This run uses the ASAP7 PDK with modified .lib files. The gates' delay, capacitance and power values were changed, so the results differ from those of the original ASAP7. The other PDK files (.lef, .gds, wire RC) are unchanged.

[config.mk]
export PLATFORM = asap7
export DESIGN_NAME = mem_copy_dma_flat
export DESIGN_NICKNAME = d
export VERILOG_FILES = /design/src/rtl/mem_copy_dma_if.sv /design/src/rtl/mem_copy_dma.sv /design/src/flat_wrapper.sv
export SDC_FILE = /design/constraint.sdc
export NUM_CORES = 1
export LEC_CHECK = 0
export BUFFER_PORTS_ARGS = -buffer_cell BUFx2_ASAP7_75t_R
export CAP_MARGIN = 20
export CORE_UTILIZATION = 42
export CORNER = TC
export CTS_BUF_LIST = BUFx16f_ASAP7_75t_R
export CTS_CLUSTER_SIZE = 30
export DETAILED_ROUTE_END_ITERATION = 8
export SETUP_SLACK_MARGIN = 50.0
export SYNTH_ARGS = -nofsm -noshare
export SYNTH_HDL_FRONTEND = slang
export SYNTH_SLANG_ARGS = --single-unit
export TC_NLDM_LIB_FILES = /design/modified/asap7sc7p5t_AO_RVT_TT_nldm_211120.lib /design/modified/asap7sc7p5t_INVBUF_RVT_TT_nldm_220122.lib /design/modified/asap7sc7p5t_OA_RVT_TT_nldm_211120.lib /design/modified/asap7sc7p5t_SIMPLE_RVT_TT_nldm_211120.lib /design/modified/asap7sc7p5t_SEQ_RVT_TT_nldm_220123.lib
[constraint.sdc]
# times in ps, capacitances in fF
create_clock -name clk -period 542 [get_ports clk]
set_input_delay 108.4 -clock clk [delete_from_list [all_inputs] [get_ports clk]]
set_output_delay 108.4 -clock clk [all_outputs]
set_load 2 [all_outputs]
[src/rtl/mem_copy_dma_if.sv]
// Control and data-memory signal bundle for the block-copy engine.
// The master side is the copy engine; the slave side is the controller plus memory.
interface mem_copy_dma_if #(
    parameter int AW = 16,
    parameter int DW = 16
);
    logic          start;
    logic [AW-1:0] src_addr;
    logic [AW-1:0] dst_addr;
    logic [AW-1:0] len;
    logic          busy;
    logic          done;
    logic [DW-1:0] checksum;
    logic          mem_wen;
    logic [AW-1:0] mem_addr;
    logic [DW-1:0] mem_wdata;
    logic [DW-1:0] mem_rdata;

    modport master (
        input  start, src_addr, dst_addr, len, mem_rdata,
        output busy, done, checksum, mem_wen, mem_addr, mem_wdata
    );

    modport slave (
        output start, src_addr, dst_addr, len, mem_rdata,
        input  busy, done, checksum, mem_wen, mem_addr, mem_wdata
    );
endinterface

[src/rtl/mem_copy_dma.sv]
// Forward block copy through a registered-address data memory, two cycles per
// word, with a running modular checksum of the words moved.
module mem_copy_dma #(
    parameter int AW = 16,
    parameter int DW = 16
) (
    input  logic                  clk,
    input  logic                  rst,
    mem_copy_dma_if.master        bus
);
    typedef enum logic [1:0] {IDLE, READ, WRITE, DONE} state_t;

    state_t        state_q, state_d;
    logic [AW-1:0] src_q, src_d;
    logic [AW-1:0] dst_q, dst_d;
    logic [AW-1:0] len_q, len_d;
    logic [AW-1:0] idx_q, idx_d;
    logic [DW-1:0] checksum_q, checksum_d;

    always_ff @(posedge clk) begin
        if (rst) begin
            state_q    <= IDLE;
            src_q      <= '0;
            dst_q      <= '0;
            len_q      <= '0;
            idx_q      <= '0;
            checksum_q <= '0;
        end else begin
            state_q    <= state_d;
            src_q      <= src_d;
            dst_q      <= dst_d;
            len_q      <= len_d;
            idx_q      <= idx_d;
            checksum_q <= checksum_d;
        end
    end

    always_comb begin
        state_d    = state_q;
        src_d      = src_q;
        dst_d      = dst_q;
        len_d      = len_q;
        idx_d      = idx_q;
        checksum_d = checksum_q;
        case (state_q)
            IDLE: begin
                if (bus.start) begin
                    src_d      = bus.src_addr;
                    dst_d      = bus.dst_addr;
                    len_d      = bus.len;
                    idx_d      = '0;
                    checksum_d = '0;
                    state_d    = (bus.len == '0) ? DONE : READ;
                end
            end
            READ: state_d = WRITE;
            WRITE: begin
                // mem_rdata here is the source word latched at the READ->WRITE edge
                checksum_d = checksum_q + bus.mem_rdata;
                if (idx_q == len_q - AW'(1)) begin
                    state_d = DONE;
                end else begin
                    idx_d   = idx_q + AW'(1);
                    state_d = READ;
                end
            end
            DONE: state_d = IDLE;
            default: state_d = IDLE;
        endcase
    end

    always_comb begin
        bus.mem_wen   = 1'b0;
        bus.mem_addr  = '0;
        bus.mem_wdata = '0;
        case (state_q)
            READ: bus.mem_addr = src_q + idx_q;
            WRITE: begin
                bus.mem_addr  = dst_q + idx_q;
                bus.mem_wen   = 1'b1;
                bus.mem_wdata = bus.mem_rdata;
            end
            default: ;
        endcase
    end

    assign bus.busy     = (state_q == READ) || (state_q == WRITE);
    assign bus.done     = (state_q == DONE);
    assign bus.checksum = checksum_q;
endmodule

[src/flat_wrapper.sv]
// flat-port wrapper written by rule: the top's interface ports become plain ports
module mem_copy_dma_flat 
#(
    parameter int AW = 16,
    parameter int DW = 16
)
  (clk, rst, bus_start, bus_src_addr, bus_dst_addr, bus_len, bus_mem_rdata, bus_busy, bus_done, bus_checksum, bus_mem_wen, bus_mem_addr, bus_mem_wdata);
  mem_copy_dma_if #(.AW(AW), .DW(DW)) bus_i ();
  input  logic clk;
  input  logic rst;
  input wire logic [$bits(bus_i.start)-1:0] bus_start;
  input wire logic [$bits(bus_i.src_addr)-1:0] bus_src_addr;
  input wire logic [$bits(bus_i.dst_addr)-1:0] bus_dst_addr;
  input wire logic [$bits(bus_i.len)-1:0] bus_len;
  input wire logic [$bits(bus_i.mem_rdata)-1:0] bus_mem_rdata;
  output wire logic [$bits(bus_i.busy)-1:0] bus_busy;
  output wire logic [$bits(bus_i.done)-1:0] bus_done;
  output wire logic [$bits(bus_i.checksum)-1:0] bus_checksum;
  output wire logic [$bits(bus_i.mem_wen)-1:0] bus_mem_wen;
  output wire logic [$bits(bus_i.mem_addr)-1:0] bus_mem_addr;
  output wire logic [$bits(bus_i.mem_wdata)-1:0] bus_mem_wdata;
  assign bus_i.start = bus_start;
  assign bus_i.src_addr = bus_src_addr;
  assign bus_i.dst_addr = bus_dst_addr;
  assign bus_i.len = bus_len;
  assign bus_i.mem_rdata = bus_mem_rdata;
  assign bus_busy = bus_i.busy;
  assign bus_done = bus_i.done;
  assign bus_checksum = bus_i.checksum;
  assign bus_mem_wen = bus_i.mem_wen;
  assign bus_mem_addr = bus_i.mem_addr;
  assign bus_mem_wdata = bus_i.mem_wdata;
  mem_copy_dma #(.AW(AW), .DW(DW)) u_core (.clk(clk), .rst(rst), .bus(bus_i));
endmodule
[asap7_excerpts/config.mk]
# Excerpt of asap7/config.mk
# The design's config.mk overrides what is set with ?=.
export DONT_USE_CELLS          = *x1p*_ASAP7* *xp*_ASAP7*
export DONT_USE_CELLS          += SDF* ICG*
export IO_PLACER_H             ?= M4
export IO_PLACER_V             ?= M5
export MIN_ROUTING_LAYER       ?= M2
export MIN_CLK_ROUTING_LAYER   ?= M4
export MAX_ROUTING_LAYER       ?= M7
[asap7_excerpts/tech.lef]
# Excerpt of asap7/lef/asap7_tech_1x_201209.lef
LAYER M1
  TYPE ROUTING ;
  DIRECTION VERTICAL ;
  PITCH 0.036 ;
  WIDTH 0.018 ;
END M1
LAYER M2
  TYPE ROUTING ;
  DIRECTION HORIZONTAL ;
  WIDTH 0.018 ;
  PITCH 0.045 0.036 ;
END M2
LAYER M3
  TYPE ROUTING ;
  DIRECTION VERTICAL ;
  PITCH 0.036 ;
  WIDTH 0.018 ;
END M3
LAYER M4
  TYPE ROUTING ;
  DIRECTION HORIZONTAL ;
  PITCH 0.048 ;
  WIDTH 0.024 ;
END M4
LAYER M5
  TYPE ROUTING ;
  DIRECTION VERTICAL ;
  PITCH 0.048 ;
  WIDTH 0.024 ;
END M5
LAYER M6
  TYPE ROUTING ;
  DIRECTION HORIZONTAL ;
  PITCH 0.064 ;
  WIDTH 0.032 ;
END M6
LAYER M7
  TYPE ROUTING ;
  DIRECTION VERTICAL ;
  PITCH 0.064 ;
  WIDTH 0.032 ;
  TYPE ROUTING ;
  DIRECTION VERTICAL ;
END M7
# Excerpt of asap7/lef/asap7sc7p5t_28_R_1x_220121a.lef
SITE asap7sc7p5t
  CLASS CORE ;
  SIZE 0.054 BY 0.270 ;
END asap7sc7p5t
[asap7_excerpts/setRC.tcl]
# Excerpt of asap7/setRC.tcl
# kohm/um and fF/um, for estimates until the routed wires are extracted.
set_layer_rc -layer M2 -resistance 4.62311E-02 -capacitance 1.84542E-01
set_layer_rc -layer M3 -resistance 3.63251E-02 -capacitance 1.53955E-01
set_layer_rc -layer M4 -resistance 2.03083E-02 -capacitance 1.89434E-01
set_layer_rc -layer M5 -resistance 1.93005E-02 -capacitance 1.71593E-01
set_layer_rc -layer M6 -resistance 1.18619E-02 -capacitance 1.76146E-01
set_layer_rc -layer M7 -resistance 1.25311E-02 -capacitance 1.47030E-01
set_wire_rc -signal -resistance 3.23151E-02 -capacitance 1.73323E-01
set_wire_rc -clock -resistance 5.13971E-02 -capacitance 1.44549E-01
[asap7_excerpts/modified/cells.lib]
/* modified .lib: these are not the original PDK's values */
/* An excerpt, not the whole library; the values are the modified ones that the flow read. It holds,
   for a selection of cell families, the type with the most instances after synthesis of the first
   run. Some cells of the worst setup path after synthesis of the first run are included. Delay
   tables are given for some arcs of that path, cut to the rows and columns near its slews and
   loads. Where several tables fit an arc's edges, the slowest sets its delay; tables that set no
   delay on this path are left out. Further tables are examples, with their first few index points
   only. All files have the units and conditions of the first. Everything else is left out. */
/* /design/modified/asap7sc7p5t_AO_RVT_TT_nldm_211120.lib (modified) */
library (asap7sc7p5t_AO_RVT_TT_nldm_211120) {
  delay_model : table_lookup;
  capacitive_load_unit (1,ff);
  leakage_power_unit : "1pW";
  time_unit : "1ps";
  voltage_unit : "1V";
  nom_voltage : 0.7;
  lu_table_template (delay_template_7x7_x1) {
    variable_1 : input_net_transition;
    variable_2 : total_output_net_capacitance;
  }
  cell (AO21x1_ASAP7_75t_R) {
    area : 0.08748;
    leakage_power () {
      value : 148.026;
    }
    pin (Y) {
      direction : output;
      function : "(A1 * A2) + (B)";
      timing () {
        related_pin : "A1";
        timing_sense : positive_unate;
        timing_type : combinational;
        cell_rise (delay_template_7x7_x1) {
          index_1 ("5, 10");
          index_2 ("0.72, 1.44");
          values ( \
            "11.9482, 14.2934", \
            "12.7422, 15.0862" \
          );
        }
      }
    }
    pin (A1) {
      direction : input;
      capacitance : 0.622748;
      rise_capacitance : 0.622748;
      fall_capacitance : 0.613176;
    }
    pin (A2) {
      direction : input;
      capacitance : 0.638422;
      rise_capacitance : 0.638422;
      fall_capacitance : 0.637963;
    }
    pin (B) {
      direction : input;
      capacitance : 0.639225;
      rise_capacitance : 0.632251;
      fall_capacitance : 0.639225;
    }
  }
}
/* /design/modified/asap7sc7p5t_INVBUF_RVT_TT_nldm_220122.lib (modified) */
library (asap7sc7p5t_INVBUF_RVT_TT_nldm_211120) {
  lu_table_template (delay_template_7x7_x1) {
    variable_1 : input_net_transition;
    variable_2 : total_output_net_capacitance;
  }
  cell (BUFx2_ASAP7_75t_R) {
    area : 0.0729;
    leakage_power () {
      value : 257.845;
    }
    pin (Y) {
      direction : output;
      function : "A";
      timing () {
        related_pin : "A";
        timing_sense : positive_unate;
        timing_type : combinational;
        cell_fall (delay_template_7x7_x1) {
          index_1 ("5, 10, 20");
          index_2 ("5.76, 11.52");
          values ( \
            "19.5498, 26.6149", \
            "20.7963, 27.8618", \
            "23.3713, 30.5112" \
          );
        }
      }
    }
    pin (A) {
      direction : input;
      capacitance : 0.491537;
      rise_capacitance : 0.491537;
      fall_capacitance : 0.491492;
    }
  }
  cell (INVx1_ASAP7_75t_R) {
    area : 0.04374;
    leakage_power () {
      value : 75.2034;
    }
    pin (Y) {
      direction : output;
      function : "!A";
    }
    pin (A) {
      direction : input;
      capacitance : 0.650924;
      rise_capacitance : 0.650924;
      fall_capacitance : 0.650629;
    }
  }
  cell (INVx2_ASAP7_75t_R) {
    area : 0.05832;
    pin (Y) {
      direction : output;
      function : "!A";
      timing () {
        related_pin : "A";
        timing_sense : negative_unate;
        timing_type : combinational;
        cell_fall (delay_template_7x7_x1) {
          index_1 ("20, 40");
          index_2 ("2.88, 5.76, 11.52");
          values ( \
            "10.7712, 15.0286, 22.7662", \
            "14.338, 20.1121, 28.8534" \
          );
        }
      }
    }
    pin (A) {
      direction : input;
      capacitance : 1.25245;
      rise_capacitance : 1.25245;
      fall_capacitance : 1.25119;
    }
  }
}
/* /design/modified/asap7sc7p5t_OA_RVT_TT_nldm_211120.lib (modified) */
library (asap7sc7p5t_OA_RVT_TT_nldm_211120) {
  lu_table_template (delay_template_7x7_x1) {
    variable_1 : input_net_transition;
    variable_2 : total_output_net_capacitance;
  }
  power_lut_template (power_template_7x7_x1) {
    variable_1 : input_transition_time;
    variable_2 : total_output_net_capacitance;
  }
  cell (OA211x2_ASAP7_75t_R) {
    area : 0.11664;
    leakage_power () {
      value : 191.72;
    }
    pin (Y) {
      direction : output;
      function : "(A1 * B * C) + (A2 * B * C)";
      internal_power () {
        related_pin : "C";
        when : "(!A1 * A2 * B)";
        rise_power (power_template_7x7_x1) {
          index_1 ("5, 10");
          index_2 ("1.44, 2.88, 5.76");
          values ( \
            "0.103997, 0.107413, 0.111778", \
            "0.102908, 0.106401, 0.111065" \
          );
        }
      }
    }
    pin (A1) {
      direction : input;
      capacitance : 0.614996;
      rise_capacitance : 0.608735;
      fall_capacitance : 0.614996;
    }
    pin (A2) {
      direction : input;
      capacitance : 0.651304;
      rise_capacitance : 0.65098;
      fall_capacitance : 0.651304;
    }
    pin (B) {
      direction : input;
      capacitance : 0.496203;
      rise_capacitance : 0.496203;
      fall_capacitance : 0.488312;
    }
    pin (C) {
      direction : input;
      capacitance : 0.509612;
      rise_capacitance : 0.509612;
      fall_capacitance : 0.498779;
    }
  }
  cell (OA21x2_ASAP7_75t_R) {
    area : 0.10206;
    pin (Y) {
      direction : output;
      function : "(A1 * B) + (A2 * B)";
      timing () {
        related_pin : "B";
        timing_sense : positive_unate;
        timing_type : combinational;
        when : "(A1 * !A2)";
        cell_fall (delay_template_7x7_x1) {
          index_1 ("10, 20");
          index_2 ("1.44, 2.88");
          values ( \
            "22.6392, 26.2509", \
            "26.9921, 30.6038" \
          );
        }
      }
    }
    pin (A1) {
      direction : input;
      capacitance : 0.698902;
      rise_capacitance : 0.689403;
      fall_capacitance : 0.698902;
    }
    pin (A2) {
      direction : input;
      capacitance : 0.736963;
      rise_capacitance : 0.735744;
      fall_capacitance : 0.736963;
    }
    pin (B) {
      direction : input;
      capacitance : 0.721544;
      rise_capacitance : 0.721544;
      fall_capacitance : 0.71204;
    }
  }
}
/* /design/modified/asap7sc7p5t_SIMPLE_RVT_TT_nldm_211120.lib (modified) */
library (asap7sc7p5t_SIMPLE_RVT_TT_nldm_211120) {
  lu_table_template (delay_template_7x7_x1) {
    variable_1 : input_net_transition;
    variable_2 : total_output_net_capacitance;
  }
  power_lut_template (power_template_7x7_x1) {
    variable_1 : input_transition_time;
    variable_2 : total_output_net_capacitance;
  }
  cell (AND2x2_ASAP7_75t_R) {
    area : 0.08748;
    pin (Y) {
      direction : output;
      function : "(A * B)";
      timing () {
        related_pin : "B";
        timing_sense : positive_unate;
        timing_type : combinational;
        cell_rise (delay_template_7x7_x1) {
          index_1 ("5, 10, 20");
          index_2 ("1.44, 2.88");
          values ( \
            "15.1222, 17.9398", \
            "16.4128, 19.225", \
            "18.7903, 21.5817" \
          );
        }
      }
    }
    pin (A) {
      direction : input;
      capacitance : 0.676656;
      rise_capacitance : 0.676656;
      fall_capacitance : 0.658144;
    }
    pin (B) {
      direction : input;
      capacitance : 0.736851;
      rise_capacitance : 0.736435;
      fall_capacitance : 0.736851;
    }
  }
  cell (AND3x1_ASAP7_75t_R) {
    area : 0.08748;
    leakage_power () {
      value : 146.102;
    }
    pin (Y) {
      direction : output;
      function : "(A * B * C)";
    }
    pin (A) {
      direction : input;
      capacitance : 0.825657;
      rise_capacitance : 0.824743;
      fall_capacitance : 0.825657;
    }
    pin (B) {
      direction : input;
      capacitance : 0.774221;
      rise_capacitance : 0.774221;
      fall_capacitance : 0.757541;
    }
    pin (C) {
      direction : input;
      capacitance : 0.773206;
      rise_capacitance : 0.773206;
      fall_capacitance : 0.754988;
    }
  }
  cell (MAJx2_ASAP7_75t_R) {
    area : 0.13122;
    leakage_power () {
      value : 257.6;
    }
    pin (Y) {
      direction : output;
      function : "(A * B) + (A * C) + (B * C)";
      timing () {
        related_pin : "A";
        timing_sense : positive_unate;
        timing_type : combinational;
        cell_rise (delay_template_7x7_x1) {
          index_1 ("5, 10, 20");
          index_2 ("1.44, 2.88");
          values ( \
            "25.0775, 29.5274", \
            "26.7845, 31.2256", \
            "30.5278, 34.9515" \
          );
        }
      }
    }
    pin (A) {
      direction : input;
      capacitance : 0.60957;
      rise_capacitance : 0.609199;
      fall_capacitance : 0.60957;
    }
    pin (B) {
      direction : input;
      capacitance : 1.15026;
      rise_capacitance : 1.14115;
      fall_capacitance : 1.15026;
    }
    pin (C) {
      direction : input;
      capacitance : 0.97819;
      rise_capacitance : 0.97819;
      fall_capacitance : 0.977342;
    }
  }
  cell (NAND2x1_ASAP7_75t_R) {
    area : 0.08748;
    leakage_power () {
      value : 107.658;
    }
    pin (Y) {
      direction : output;
      function : "(!A) + (!B)";
      timing () {
        related_pin : "A";
        timing_sense : negative_unate;
        timing_type : combinational;
        cell_rise (delay_template_7x7_x1) {
          index_1 ("5, 10, 20");
          index_2 ("0.72, 1.44");
          values ( \
            "11.1035, 14.2752", \
            "12.939, 16.2148", \
            "16.8532, 20.0673" \
          );
        }
      }
    }
    pin (A) {
      direction : input;
      capacitance : 1.01989;
      rise_capacitance : 1.01989;
      fall_capacitance : 0.98259;
    }
    pin (B) {
      direction : input;
      capacitance : 1.02004;
      rise_capacitance : 1.01851;
      fall_capacitance : 1.02004;
    }
  }
  cell (NOR2x1_ASAP7_75t_R) {
    area : 0.08748;
    leakage_power () {
      value : 86.1659;
    }
    pin (Y) {
      direction : output;
      function : "(!A * !B)";
      timing () {
        related_pin : "A";
        timing_sense : negative_unate;
        timing_type : combinational;
        cell_rise (delay_template_7x7_x1) {
          index_1 ("5, 10");
          index_2 ("0.72, 1.44");
          values ( \
            "8.83134, 11.501", \
            "10.2621, 12.9529" \
          );
        }
      }
    }
    pin (A) {
      direction : input;
      capacitance : 1.30177;
      rise_capacitance : 1.25287;
      fall_capacitance : 1.30177;
    }
    pin (B) {
      direction : input;
      capacitance : 1.32233;
      rise_capacitance : 1.32233;
      fall_capacitance : 1.31912;
    }
  }
  cell (OR3x1_ASAP7_75t_R) {
    area : 0.08748;
    leakage_power () {
      value : 132.374;
    }
    pin (Y) {
      direction : output;
      function : "(A) + (B) + (C)";
    }
    pin (A) {
      direction : input;
      capacitance : 0.798537;
      rise_capacitance : 0.798537;
      fall_capacitance : 0.795706;
    }
    pin (B) {
      direction : input;
      capacitance : 0.746634;
      rise_capacitance : 0.731353;
      fall_capacitance : 0.746634;
    }
    pin (C) {
      direction : input;
      capacitance : 0.74702;
      rise_capacitance : 0.730314;
      fall_capacitance : 0.74702;
    }
  }
  cell (OR4x1_ASAP7_75t_R) {
    area : 0.10206;
    pin (Y) {
      direction : output;
      function : "(A) + (B) + (C) + (D)";
      timing () {
        related_pin : "B";
        timing_sense : positive_unate;
        timing_type : combinational;
        cell_fall (delay_template_7x7_x1) {
          index_1 ("5, 10, 20");
          index_2 ("1.44, 2.88, 5.76");
          values ( \
            "40.7107, 47.7196, 59.4145", \
            "41.8, 48.7908, 60.4897", \
            "44.1005, 51.0905, 62.7985" \
          );
        }
      }
    }
    pin (A) {
      direction : input;
      capacitance : 0.804836;
      rise_capacitance : 0.804836;
      fall_capacitance : 0.799872;
    }
    pin (B) {
      direction : input;
      capacitance : 0.745004;
      rise_capacitance : 0.73045;
      fall_capacitance : 0.745004;
    }
    pin (C) {
      direction : input;
      capacitance : 0.739499;
      rise_capacitance : 0.724989;
      fall_capacitance : 0.739499;
    }
    pin (D) {
      direction : input;
      capacitance : 0.765763;
      rise_capacitance : 0.748969;
      fall_capacitance : 0.765763;
    }
  }
  cell (XNOR2x2_ASAP7_75t_R) {
    area : 0.16038;
    leakage_power () {
      value : 321.69;
    }
    pin (Y) {
      direction : output;
      function : "(A * B) + (!A * !B)";
      internal_power () {
        related_pin : "B";
        when : "!A";
        rise_power (power_template_7x7_x1) {
          index_1 ("5, 10, 20");
          index_2 ("1.44, 2.88");
          values ( \
            "0.377062, 0.383097", \
            "0.374014, 0.379799", \
            "0.369525, 0.37531" \
          );
        }
      }
    }
    pin (A) {
      direction : input;
      capacitance : 1.25472;
      rise_capacitance : 1.24923;
      fall_capacitance : 1.25472;
    }
    pin (B) {
      direction : input;
      capacitance : 1.21305;
      rise_capacitance : 1.21305;
      fall_capacitance : 1.07814;
    }
  }
  cell (XOR2x2_ASAP7_75t_R) {
    area : 0.16038;
    pin (Y) {
      direction : output;
      function : "(A * !B) + (!A * B)";
      timing () {
        related_pin : "B";
        timing_sense : negative_unate;
        timing_type : combinational;
        when : "A";
        cell_rise (delay_template_7x7_x1) {
          index_1 ("10, 20, 40");
          index_2 ("1.44, 2.88");
          values ( \
            "29.4764, 32.7363", \
            "32.4559, 35.7154", \
            "37.5095, 40.8256" \
          );
        }
      }
    }
    pin (A) {
      direction : input;
      capacitance : 1.18788;
      rise_capacitance : 1.0825;
      fall_capacitance : 1.18788;
    }
    pin (B) {
      direction : input;
      capacitance : 1.25392;
      rise_capacitance : 1.25392;
      fall_capacitance : 1.24399;
    }
  }
}
/* /design/modified/asap7sc7p5t_SEQ_RVT_TT_nldm_220123.lib (modified) */
library (asap7sc7p5t_SEQ_RVT_TT_nldm_220123) {
  lu_table_template (delay_template_7x7) {
    variable_1 : input_net_transition;
    variable_2 : total_output_net_capacitance;
  }
  power_lut_template (passive_power_template_7x1) {
    variable_1 : input_transition_time;
  }
  cell (DFFHQNx1_ASAP7_75t_R) {
    area : 0.2916;
    leakage_power () {
      value : 310.145;
    }
    pin (QN) {
      direction : output;
      function : "IQN";
      timing () {
        related_pin : "CLK";
        timing_sense : non_unate;
        timing_type : rising_edge;
        cell_rise (delay_template_7x7) {
          index_1 ("5, 10");
          index_2 ("0.72, 1.44, 2.88");
          values ( \
            "34.2265, 37.7837, 43.5773", \
            "35.4862, 39.0475, 44.8423" \
          );
        }
      }
    }
    pin (CLK) {
      direction : input;
      capacitance : 0.531704;
      rise_capacitance : 0.531403;
      fall_capacitance : 0.531704;
      internal_power () {
        when : "(!D * !QN)";
        fall_power (passive_power_template_7x1) {
          index_1 ("5, 10, 20");
          values ( \
            "0.378732, 0.376467, 0.372574" \
          );
        }
      }
    }
    pin (D) {
      direction : input;
      capacitance : 0.625881;
      rise_capacitance : 0.625881;
      fall_capacitance : 0.622391;
    }
    ff (IQN,IQNN) {
      clocked_on : "CLK";
      next_state : "!D";
    }
  }
}
Results with the modified .lib:
[Cells and area after synthesis of the first run, for the excerpt's cell types]
Instances and area
  DFFHQNx1: count 82, area 23.911 µm²
  NAND2x1: count 75, area 6.561 µm²
  BUFx2: count 71, area 5.176 µm²
  OA211x2: count 64, area 7.465 µm²
  AND3x1: count 62, area 5.424 µm²
  INVx1: count 58, area 2.537 µm²
  OA21x2: count 52, area 5.307 µm²
  OR3x1: count 49, area 4.287 µm²
  XNOR2x2: count 41, area 6.576 µm²
  AO21x1: count 35, area 3.062 µm²
  AND2x2: count 34, area 2.974 µm²
  OR4x1: count 24, area 2.449 µm²
  MAJx2: count 19, area 2.493 µm²
  NOR2x1: count 17, area 1.487 µm²
  XOR2x2: count 13, area 2.085 µm²
  INVx2: count 1, area 0.058 µm²
  other types (24): count 124, area 15.411 µm²
  all cells: count 821, area 97.263 µm²

[Cell delays on the worst setup path before layout of the first run]
Ideal clock, no wire load.
Launch
  path kind: reg2out
  launch clock arrival: 0.0 ps
Arcs
  DFFHQNx1: arc CLK -> QN, transitions rise -> rise, slew at the input 0.0 ps, fanout 1, load capacitance 0.49 fF, arc delay 31.8 ps, output arrival 31.8 ps
  BUFx2: arc A -> Y, transitions rise -> rise, slew at the input 11.5 ps, fanout 10, load capacitance 8.54 fF, arc delay 25.1 ps, output arrival 56.9 ps
  INVx2: arc A -> Y, transitions rise -> fall, slew at the input 29.8 ps, fanout 7, load capacitance 4.68 fF, arc delay 15.7 ps, output arrival 72.6 ps
  BUFx2: arc A -> Y, transitions fall -> fall, slew at the input 18.1 ps, fanout 10, load capacitance 8.87 fF, arc delay 26.7 ps, output arrival 99.3 ps
  OA21x2: arc A1 -> Y, transitions fall -> fall, slew at the input 24.7 ps, fanout 3, load capacitance 3.09 fF, arc delay 39.5 ps, output arrival 138.8 ps
  OA21x2: arc A2 -> Y, transitions fall -> fall, slew at the input 20.6 ps, fanout 3, load capacitance 2.80 fF, arc delay 38.4 ps, output arrival 177.2 ps
  OR4x1: arc B -> Y, transitions fall -> fall, slew at the input 19.3 ps, fanout 5, load capacitance 3.57 fF, arc delay 53.7 ps, output arrival 230.9 ps
  OA21x2: arc A2 -> Y, transitions fall -> fall, slew at the input 35.2 ps, fanout 1, load capacitance 0.65 fF, arc delay 37.4 ps, output arrival 268.3 ps
  OA211x2: arc A2 -> Y, transitions fall -> fall, slew at the input 11.3 ps, fanout 1, load capacitance 0.71 fF, arc delay 37.8 ps, output arrival 306.1 ps
  OA21x2: arc B -> Y, transitions fall -> fall, slew at the input 15.8 ps, fanout 1, load capacitance 1.24 fF, arc delay 24.7 ps, output arrival 330.8 ps
  XOR2x2: arc B -> Y, transitions fall -> rise, slew at the input 13.0 ps, fanout 1, load capacitance 0.74 fF, arc delay 28.8 ps, output arrival 359.6 ps
  AND2x2: arc B -> Y, transitions rise -> rise, slew at the input 8.4 ps, fanout 1, load capacitance 2.00 fF, arc delay 17.1 ps, output arrival 376.7 ps
At the end point
  arrival: 376.7 ps
  required time: 433.6 ps
  path slack: 56.9 ps

Results with the modified .lib:
==> impl_results.md, run 1 <==
* # diodes at 0
* Total Power at 0.476 mW
* Dpl hpwl at 1610 um
* Top cells by area, synth: DFFHQNx1 25%, OA211x2 7.7%, XNOR2x2 6.8%, NAND2x1 6.7%, AND3x1 5.6%
* Total die area at just under 300 um^2
* Unrepaired setup endpoints after global routing: yes
* Fin cells at 1047
* Worst hold path type: reg2reg
* Vias in the first global route at 7120
* Pre-CTS setup slack at ~46 ps
* Share of the synthesized area in the top cell type at 24.6%
* Max_cap viols at 0
* # rows at 56
* Post-route setup slack at 37.4 ps
* #FFs+latches synth at 82
* Syn Nets at between 800 and 900
* Hold endpoint: u_core.bus.checksum[15]$_SDFFE_PP0P_
* Critical path class: reg2out
* TritonCTS buffer count at 9
* CTS Hold Buffers Added at 0
* Detailed router's first-iteration violation count at between 150 and 200
* Endpoints failing setup at 0
* Share of layout cells above drive strength 1 at 47.7%
* Max incr delay on CP at ~50 ps
* RR Startpoint: u_core.idx_q[2]$_SDFFE_PP0P_
* Vias at 7742
* Nets at about 1000
* Crit end category: primary output
* Reg2Reg Depth at 9
* Routed Antenna Nets at 0
* Total GRT Usage at 8.84%
* CTS tree: done
* Placed cells at between 900 and 1000
* Fin crit share at 93.1%
* Die Span X at 17.2 um
* CP max FO at 4
* First-pass GRT wire length at 3430 um
* Bufs on Longest Clock Path at 2
* I/O pin cnt at 118
* Hold Crit Start: u_core.bus.checksum[15]$_SDFFE_PP0P_
* Drt wl/cell at around 2.1 um
* Setup TNS at 0 ps
* Crit-path slowest cell: OR4x1
* CP cell instances: INVx2 -> OA21x2 -> OA21x2 -> OR4x1 -> BUFx3 -> OR4x1 -> AND2x2 -> OR4x1 -> NAND3x1 -> AND3x1 -> BUFx3
* CP Launch Type: flop
* Synthesis-to-finish area growth at 16.0%
* Clock sink count at 82
* Fmax at 1980 MHz
* Die height at 17.2 um
* Relative slew margins at 55.5%
* Largest net degree at the start of global routing at 77
* Leak Pwr at 159 nW
* Initial core utilization at 42.4%
* DRC at 0
* Power Density at 4220 nW/um^2
* Worst-path clk slew at approximately 9 ps
* CORE AREA at 229 um^2
* Max VDD drop at 1.78 mV
* Worst Skew at 3.16 ps
* Grt ovf at 0
* Buffers on Ports at 117
* Period minus WS final at 505 ps
* Finished Cell Area at 113 um^2
* Via density at 7.39
* Worst Path Required at between 400 and 500 ps
* Final Core Density at 49.2%
* Status: finished clean
* Largest area contributor in the netlist: DFFHQNx1
* Skew-Pair Late Insertion Delay at 35 ps
* First-pass iteration count of the detailed router at 4
* Final slew viol count at 0
* Register area share after synthesis at 24.6%
* Final hold slack at 55.9 ps
* Syn avg cell area at 0.118 um^2
* R2r endpoint: u_core.idx_q[15]$_SDFFE_PP0P_
* Root Buffer: BUFx16f
* Hold Path Depth at 2
* H-Tree Depth at 3
* Mapped Cells at 821
* Slew of the pin with the lowest slew margin at 142 ps
* Synth Cell Area at 97.3 um^2
* Placed Instance Area at 105 um^2
* Fill cell count at roughly 1300
* Worst reg-to-reg setup slack at 78 ps
* Final Hold Viols at 0
* Critical Path AT at 396 ps
* Final Wtd Congestion at 0.569
* Post-synthesis cell type count at 40
* Most numerous cell on the critical path: OR4x1
* Routed wire length at ~2200 um
* Synth warnings at 1
==> final cells by class <==
| cell class | instances | area [um^2] | share of cell area, % |
|---|---|---|---|
| timing repair inverter | 1 | 0.0583 | 0.0517 |
| timing repair buffer | 172 | 14.0 | 12.4 |
| tap | 112 | 3.27 | 2.89 |
| clock inverter | 5 | 0.467 | 0.413 |
| sequential | 82 | 23.9 | 21.2 |
| inverter | 59 | 2.62 | 2.33 |
| multi-input combinational | 606 | 65.3 | 57.9 |
| clock buffer | 10 | 3.21 | 2.84 |
==> critical path, delay by kind of cell (launching register included) <==
| kind | cells | cell delay [ps] |
|---|---|---|
| and+or+nand+nor | 6 | 196 |
| AOI/OAI and AO/OA | 2 | 69 |
| DFF | 1 | 50 |
| buffers and inverters | 3 | 46 |
==> cells in the mapped netlist <==
master / count
AND2x2: 34
AND3x1: 62
AND4x1: 8
AND5x1: 10
AO21x1: 35
AO221x1: 4
AO22x1: 3
AO31x2: 1
AO32x1: 2
AOI211x1: 2
AOI21x1: 19
AOI221x1: 1
AOI22x1: 1
BUFx2: 71
BUFx3: 1
BUFx4f: 1
BUFx6f: 1
DFFHQNx1: 82
FAx1: 1
INVx1: 58
INVx2: 1
MAJx2: 19
NAND2x1: 75
NAND3x1: 3
NOR2x1: 17
NOR2x2: 1
NOR3x1: 12
OA211x2: 64
OA21x2: 52
OA22x2: 1
OA31x2: 2
OAI21x1: 14
OAI22x1: 8
OR2x2: 23
OR3x1: 49
OR3x2: 1
OR4x1: 24
OR5x1: 4
XNOR2x2: 41
XOR2x2: 13
==> routing by layer <==
layer,vias up,GRT usage (%),wire (um)
M4,84,2.33,141
M2,4240,19.7,879
M7,-,0,0
M5,0,2.25,68
M1,3107,-,-
M3,311,18.5,1120
M6,0,0,0
==> how the worst max path moves through the flow <==
| stage | startpoint | end | slack [ps] | depth (start not counted) |
|---|---|---|---|---|
| final | u_core.state_q[0]$_SDFFE_PP0P_ | bus_mem_addr[12] | 37 | 11 |
| after floorplan | u_core.state_q[0]$_SDFFE_PP0P_ | bus_mem_addr[14] | 57 | 11 |
| after global routing | u_core.state_q[0]$_SDFFE_PP0P_ | bus_mem_addr[12] | 28 | 11 |
| after global placement | u_core.state_q[1]$_SDFFE_PP0P_ | bus_mem_addr[11] | 47 | 10 |
| after CTS | u_core.state_q[0]$_SDFFE_PP0P_ | bus_mem_addr[11] | 35 | 10 |
| after detailed placement | u_core.state_q[1]$_SDFFE_PP0P_ | bus_mem_addr[11] | 46 | 10 |
==> flip-flops by register name (all words and copies together) (netlist names) <==
name	cells
u_core.src_q	16
u_core.dst_q	16
u_core.bus.checksum	16
u_core.state_q	2
u_core.idx_q	16
u_core.len_q	16
==> kinds of logic after synthesis <==
logic type | Yosys count | synth area share, %
compound gates | 209 | 24.2
simple gates | 323 | 31.1
xor+xnor | 54 | 8.90
fa+ha+maj | 20 | 2.77
flops | 82 | 24.6
buf+inv | 133 | 8.35
==> power breakdown <==
group	switching, mW	internal (mW)
clock network	0.0871	0.110
registers	0.0135	0.129
logic	0.0816	0.0546
==> cells in the final DEF, fill, tap and decap left out, drive strengths merged <==
cell,count
NOR3,12
AND4,8
OA31,2
NOR2,18
INV,65
AOI211,2
DFFHQN,82
OA22,1
OAI21,14
OA211,64
OR3,50
AND3,62
OR4,24
OA21,52
AND2,34
AO22,3
OR5,4
BUF,182
AOI221,1
MAJ,19
FA,1
XOR2,13
XNOR2,41
AO32,2
OR2,23
AO21,35
AO31,1
OAI22,8
NAND3,3
NAND2,75
AOI21,19
AND5,10
AO221,4
AOI22,1
==> timing repair <==
action | in CTS | in global routing
cloned | 2 | 0
pin swaps | 34 | 18
setup buffers | 28 | 14
resized for setup | 16 | 1
endpoints found under the setup margin | 8 | 6
Note: power is estimated with default switching activity, not from simulation.
==> run 2, diff against run 1 <==
--- a/config.mk
+++ b/config.mk
@@ -12,6 +12,7 @@
 export CTS_BUF_LIST = BUFx16f_ASAP7_75t_R
 export CTS_CLUSTER_SIZE = 30
 export DETAILED_ROUTE_END_ITERATION = 8
+export PLACE_DENSITY_LB_ADDON = 0.2
 export SETUP_SLACK_MARGIN = 50.0
 export SYNTH_ARGS = -nofsm -noshare
 export SYNTH_HDL_FRONTEND = slang
Results with the modified .lib:
==> run 2 against run 1 <==
  * Wire length decreased by 0.86%
  * Maximum frequency increased by 0.93%
  * Clock power increased by 2%
  * Hold slack improved by 0.12 ps
  * First-iteration DRC count decreased by 7.5%
  * Sequential share of layout area about the same
  * Clock skew increased by 1.8 ps
  * Power increased by 0.62%
  * Register-to-register slack about the same
  * Critical path depth decreased by 1
  * Critical path type unchanged
  * Largest power group unchanged
==> impl_results.md, run 2 (synthesis results as in run 1) <==
* Final Core Density at 49.2% (about the same)
* Skew-Pair Late Insertion Delay at 37 ps (+2 ps)
* CTS Hold Buffers Added at 0 (unchanged)
* Max_cap viols at 0 (unchanged)
* Detailed router's first-iteration violation count at 161 (-7.5%)
* Total GRT Usage at 8.90% (+0.051 points)
* Routed wire length at 2190 um (-0.86%)
* Crit end category: primary output
* Grt ovf at 0 (unchanged)
* Period minus WS final at 500 ps (-4.67 ps)
* Nets at 998 (-0.10%)
* Commonest non-fill, non-tap cell in the layout: BUFx2
* Relative slew margins at 45.8% (-9.8 points)
* Drt wl/cell at 2.09 um (-0.86%)
* Power Density at 4240 nW/um^2 (+0.56%)
* Total die area at 296 um^2 (unchanged)
* Unrepaired setup endpoints after global routing: yes
* Endpoints failing setup at 0 (unchanged)
* DRC at 0 (unchanged)
* Slew of the pin with the lowest slew margin at 174 ps (+31.2 ps)
* Fill cell count at 1242 (-3.0%)
* CP max FO at 6 (+2)
* Final Wtd Congestion at 0.563 (-1.1%)
* # rows at 56 (unchanged)
* Placed cells at 987 (-0.10%)
* Worst Path Required at 434 ps (about the same)
* First-pass iteration count of the detailed router at 3 (-1)
* CP Launch Type: flop
* Initial core utilization at 42.4% (unchanged)
* H-Tree Depth at 3 (unchanged)
* Share of layout cells above drive strength 1 at 48.0% (+0.32 points)
* Critical path class: reg2out
* Die Span X at 17.2 um (unchanged)
* I/O pin cnt at 118 (unchanged)
* Dpl hpwl at 1590 um (-1.3%)
* Critical Path AT at 392 ps (-5 ps)
* Fin cells at 1047 (unchanged)
* Worst hold path type: reg2reg
* Die height at 17.2 um (unchanged)
* First-pass GRT wire length at 3470 um (+1.3%)
* Status: finished clean
* Clock sink count at 82 (unchanged)
* Worst-path clk slew at 11 ps (+2 ps)
* Max VDD drop at 1.73 mV (-2.9%)
* TritonCTS buffer count at 9 (unchanged)
* CTS tree: done
* Buffers on Ports at 117 (unchanged)
* Final Hold Viols at 0 (unchanged)
* Bufs on Longest Clock Path at 2 (unchanged)
* Fmax at 2000 MHz (+0.93%)
* CORE AREA at 229 um^2 (unchanged)
* Setup TNS at 0 ps (unchanged)
* Root Buffer: BUFx16f
* Leak Pwr at 158 nW (-0.58%)
* Synthesis-to-finish area growth at 16.1% (about the same)
* Fin crit share at 92.2% (-0.86 points)
* Vias at 7710 (-0.41%)
* Via density at 7.36 (-0.41%)
* Worst Skew at 4.98 ps (+1.81 ps)
* Commonest cells after routing, fill and taps aside: 113 x BUFx2, 81 x DFFHQNx1, 74 x NAND2x1
* Routed Antenna Nets at 0 (unchanged)
* Vias in the first global route at 7152 (+0.45%)
* Largest net degree at the start of global routing at 63 (-18%)
* # diodes at 0 (unchanged)
* Final slew viol count at 0 (unchanged)
-- run 2: changes by cell type in the layout (fill, tap and decap cells not counted), moves of 2 or more --
cell	delta
BUFx6f	-5
AO21x2	-2
BUFx3	+3
AND3x1	-4
AND3x2	+4
AO21x1	+2
-- run 2: cell type report --
cell class / count / area, um^2 / area share, %
Clock buffer: 10 / 3.21 / 2.84
Clock inverter: 6 / 0.787 / 0.697
Inverter: 59 / 2.67 / 2.36
Multi-Input combinational cell: 606 / 65.3 / 57.9
Sequential cell: 82 / 23.9 / 21.2
Tap cell: 112 / 3.27 / 2.89
Timing Repair Buffer: 171 / 13.7 / 12.1
Timing Repair inverter: 1 / 0.0583 / 0.0516
-- run 2: routing by layer --
layer / GRT usage (%) / routed length [um]
M2: 20.3 / 883
M3: 18.1 / 1090
M4: 2.54 / 149
M5: 2.27 / 63
M6: 0 / 0
M7: 0 / 0
-- run 2: power by group --
part	total, mW	internal (mW)	switching [mW]
clock	0.201	0.111	0.0901
sequential	0.143	0.129	0.0139
combinational	0.135	0.0539	0.0809
total	0.479	0.294	0.185
-- run 2: path summary, 6_finish.rpt --
| path | start | to | slack, ps | cells past startpoint |
|---|---|---|---|---|
| setup / recovery | u_core.state_q[0]$_SDFFE_PP0P_ | bus_mem_addr[11] | 42 | 10 |
| hold / removal | u_core.bus.checksum[15]$_SDFFE_PP0P_ | u_core.bus.checksum[15]$_SDFFE_PP0P_ | 56 | 2 |
| setup reg to reg | u_core.idx_q[2]$_SDFFE_PP0P_ | u_core.idx_q[15]$_SDFFE_PP0P_ | 79 | 9 |
| hold reg to reg | u_core.bus.checksum[15]$_SDFFE_PP0P_ | u_core.bus.checksum[15]$_SDFFE_PP0P_ | 56 | 2 |
-- run 2: stage by stage --
stage               cell area (um^2)  hold WS [ps]  setup WS, ps  total power, mW
finish                           113          56.0          42.1            0.479
global route                     113          58.6          32.8            0.494
CTS                              113          55.9          40.3            0.481
detailed placement               105          55.7          36.9            0.271
global placement                 105          55.6          38.0            0.271
floorplan                       97.3          56.9          56.9            0.250
-- run 2: critical path, stage by stage (launching register included) --
cell and delay [ps]:
DFFHQNx2 54, INVx4 12, OA21x2 33, OA21x2 32, OR4x1 50, OA211x2 47
OA21x2 36, OA21x2 33, OR3x1 31, AND3x1 14, BUFx3 14
-- run 2: timing repair --
| action | in CTS | in global routing |
|---|---|---|
| pin swaps | 28 | 13 |
| cloned | 3 | 0 |
| gates resized for setup | 19 | 2 |
| endpoints found under the setup margin | 8 | 6 |
| setup buffers | 38 | 3 |
==> run 3, diff against run 2 <==
==> constraint.sdc (replaced) <==
# times in ps, capacitances in fF
create_clock -name clk -period 542 [get_ports clk]
set_input_delay 54.2 -clock clk [delete_from_list [all_inputs] [get_ports clk]]
set_output_delay 54.2 -clock clk [all_outputs]
set_load 2 [all_outputs]
Results with the modified .lib:
==> run 3 against run 2 <==
  * Via count is 2.4% lower
  * Hold slack worse by 0.42 ps
  * Die area stayed put
  * Worst setup slack better by 17 ps
  * Sequential share of layout area is 0.80 points higher
  * Flip-flop and latch count stayed put
  * Clock skew is 1.1 ps lower
  * Register-to-register slack better by 5 ps
  * Power is 1.9% lower
  * Critical path type unchanged
  * Critical endpoint unchanged
==> impl_results.md, run 3 (synthesis results as in run 1) <==
* Routed wire length at 2130 um (-2.6%)
* # resized after CTS at 0 (-19)
* Buffers on Ports at 117 (unchanged)
* TritonCTS buffer count at 9 (unchanged)
* Status: finished clean
* Initial core utilization at 42.4% (unchanged)
* M2 Routed Length at 842 um (-4.6%)
* Relative slew margins at 46.5% (+0.72 points)
* Fin cells at 1003 (-4.2%)
* Max incr delay on CP at 53 ps (about the same)
* Largest net degree at the start of global routing at 40 (-37%)
* Pre-CTS setup slack at 85.0 ps (+48.2 ps)
* Drt wl/cell at 2.13 um (+1.7%)
* Synthesis-to-finish area growth at 11.8%
* CP Launch Type: flop
* Post-route setup slack at 59.6 ps (+17.5 ps)
* Max VDD drop at 1.67 mV (-3.3%)
* Total GRT Usage at 8.53% (-0.37 points)
* # rows at 56 (unchanged)
* Share of layout cells above drive strength 1 at 44.7% (-3.4 points)
* Bufs and invs on worst path at 2 (unchanged)
* Total die area at 296 um^2 (unchanged)
* Unrepaired setup endpoints after global routing: no
* Skew-Pair Late Insertion Delay at 36 ps (about the same)
* Detailed router's first-iteration violation count at 202 (+25%)
* CP cell instances: BUFx3 -> OA21x2 -> OA21x2 -> OR4x1 -> OA211x2 -> OA21x2 -> OA21x2 -> OR3x1 -> AND3x1 -> BUFx2
* Root Buffer: BUFx16f
* Vias in the first global route at 7044 (-1.5%)
* Routed Antenna Nets at 0 (unchanged)
* Final Hold Viols at 0 (unchanged)
* Final Wtd Congestion at 0.558 (-0.84%)
* Post-CTS Setup Bufs at 0 (-100%)
* Bufs on Longest Clock Path at 2 (unchanged)
* Via density at 7.50 (+1.9%)
* Fin crit share at 89.0% (-3.2 points)
* Worst-path clk slew at 11 ps (about the same)
* Commonest cells after routing, fill and taps aside: 117 x BUFx2, 82 x DFFHQNx1, 75 x NAND2x1
* Most numerous cell on the critical path: OA21x2
* Vias at 7524 (-2.4%)
* Slew of the pin with the lowest slew margin at 171 ps (-2.29 ps)
* CP max FO at 17 (+11)
* CTS tree: done
* Commonest non-fill, non-tap cell in the layout: BUFx2
* Leak Pwr at 143 nW (-9.4%)
* Die Span X at 17.2 um (unchanged)
* Endpoints failing setup at 0 (unchanged)
* H-Tree Depth at 3 (unchanged)
* CORE AREA at 229 um^2 (unchanged)
* Period minus WS final at 482 ps (-17.5 ps)
* I/O pin cnt at 118 (unchanged)
* # diodes at 0 (unchanged)
* Critical path class: reg2out
* DRC at 0 (unchanged)
* CP delay by family, top: compound AO/OA/AOI/OAI gates
* Die height at 17.2 um (unchanged)
* Wire length on M4 at 152 um (+2.0%)
* Critical Path AT at 428 ps (+37 ps)
* Clock sink count at 82 (unchanged)
* Placed cells at 987 (unchanged)
* Worst Skew at 3.91 ps (-1.07 ps)
* Grt ovf at 0 (unchanged)
* Max_cap viols at 0 (unchanged)
* Dpl hpwl at 1610 um (+1.0%)
* Crit end category: primary output
* Worst hold path type: reg2reg
* Routed length on M3 at 1060 um (-2.4%)
* First-pass iteration count of the detailed router at 4 (+1)
* Setup TNS at 0 ps (unchanged)
* Nets at 954 (-4.4%)
* Fmax at 2070 MHz (+3.6%)
* Crit-path slowest cell: OA211x2
* Worst reg-to-reg setup slack at 83 ps (+5 ps)
* CTS Hold Buffers Added at 0 (unchanged)
* Power Density at 4320 nW/um^2 (+1.8%)
* First-pass GRT wire length at 3320 um (-4.3%)
* Worst Path Required at 488 ps (+54 ps)
* Final slew viol count at 0 (unchanged)
* Final hold slack at 55.6 ps (-0.421 ps)
## run 3: report_power, final
| group | switching [mW] | internal, mW | total [mW] |
|---|---|---|---|
| Sequential | 0.0132 | 0.129 | 0.142 |
| Combinational | 0.0792 | 0.0473 | 0.127 |
| Clock | 0.0898 | 0.111 | 0.201 |
## run 3: layout make-up
cell class,count,area [um^2]
clock buffers,10,3.21
clock inverters,6,0.787
fillers,1261,121
inverters,59,2.64
multi-input cells,606,65.2
flip-flops and latches,82,23.9
well taps,112,3.27
repair buffers,128,9.72
## run 3: metal layers
metal / part of all wire, % / up-vias / track usage (%)
M7: 0 / - / 0
M3: 50 / 337 / 17.7
M4: 7.1 / 86 / 2.43
M1: - / 3018 / -
M2: 39 / 4083 / 18.8
M5: 3.4 / 0 / 2.45
M6: 0 / 0 / 0
## run 3: worst register-to-register path: stages, from the launching register on
cell	delay, ps
DFFHQNx1	61
OR3x2	63
OR5x1	66
OR2x2	39
OR4x1	59
OR4x1	62
OR4x1	46
AO21x1	16
OA21x2	25
NOR2x2	10
## run 3: through the flow
| stage | utilization, % | cell area [um^2] | total power [mW] |
|---|---|---|---|
| floorplan | - | 97.3 | 0.250 |
| global placement | 45.7 | 105 | 0.271 |
| detailed placement | 45.7 | 105 | 0.271 |
| CTS | 47.4 | 109 | 0.472 |
| global route | 47.4 | 109 | 0.485 |
| finish | 47.4 | 109 | 0.470 |
## run 3: path summary, 6_finish.rpt
check	startpoint	to	depth (start not counted)
setup / recovery	u_core.state_q[1]$_SDFFE_PP0P_	bus_mem_addr[11]	10
hold / removal	u_core.bus.checksum[15]$_SDFFE_PP0P_	u_core.bus.checksum[15]$_SDFFE_PP0P_	2
hold reg to reg	u_core.bus.checksum[15]$_SDFFE_PP0P_	u_core.bus.checksum[15]$_SDFFE_PP0P_	2
setup reg to reg	u_core.idx_q[0]$_SDFFE_PP0P_	u_core.idx_q[15]$_SDFFE_PP0P_	9
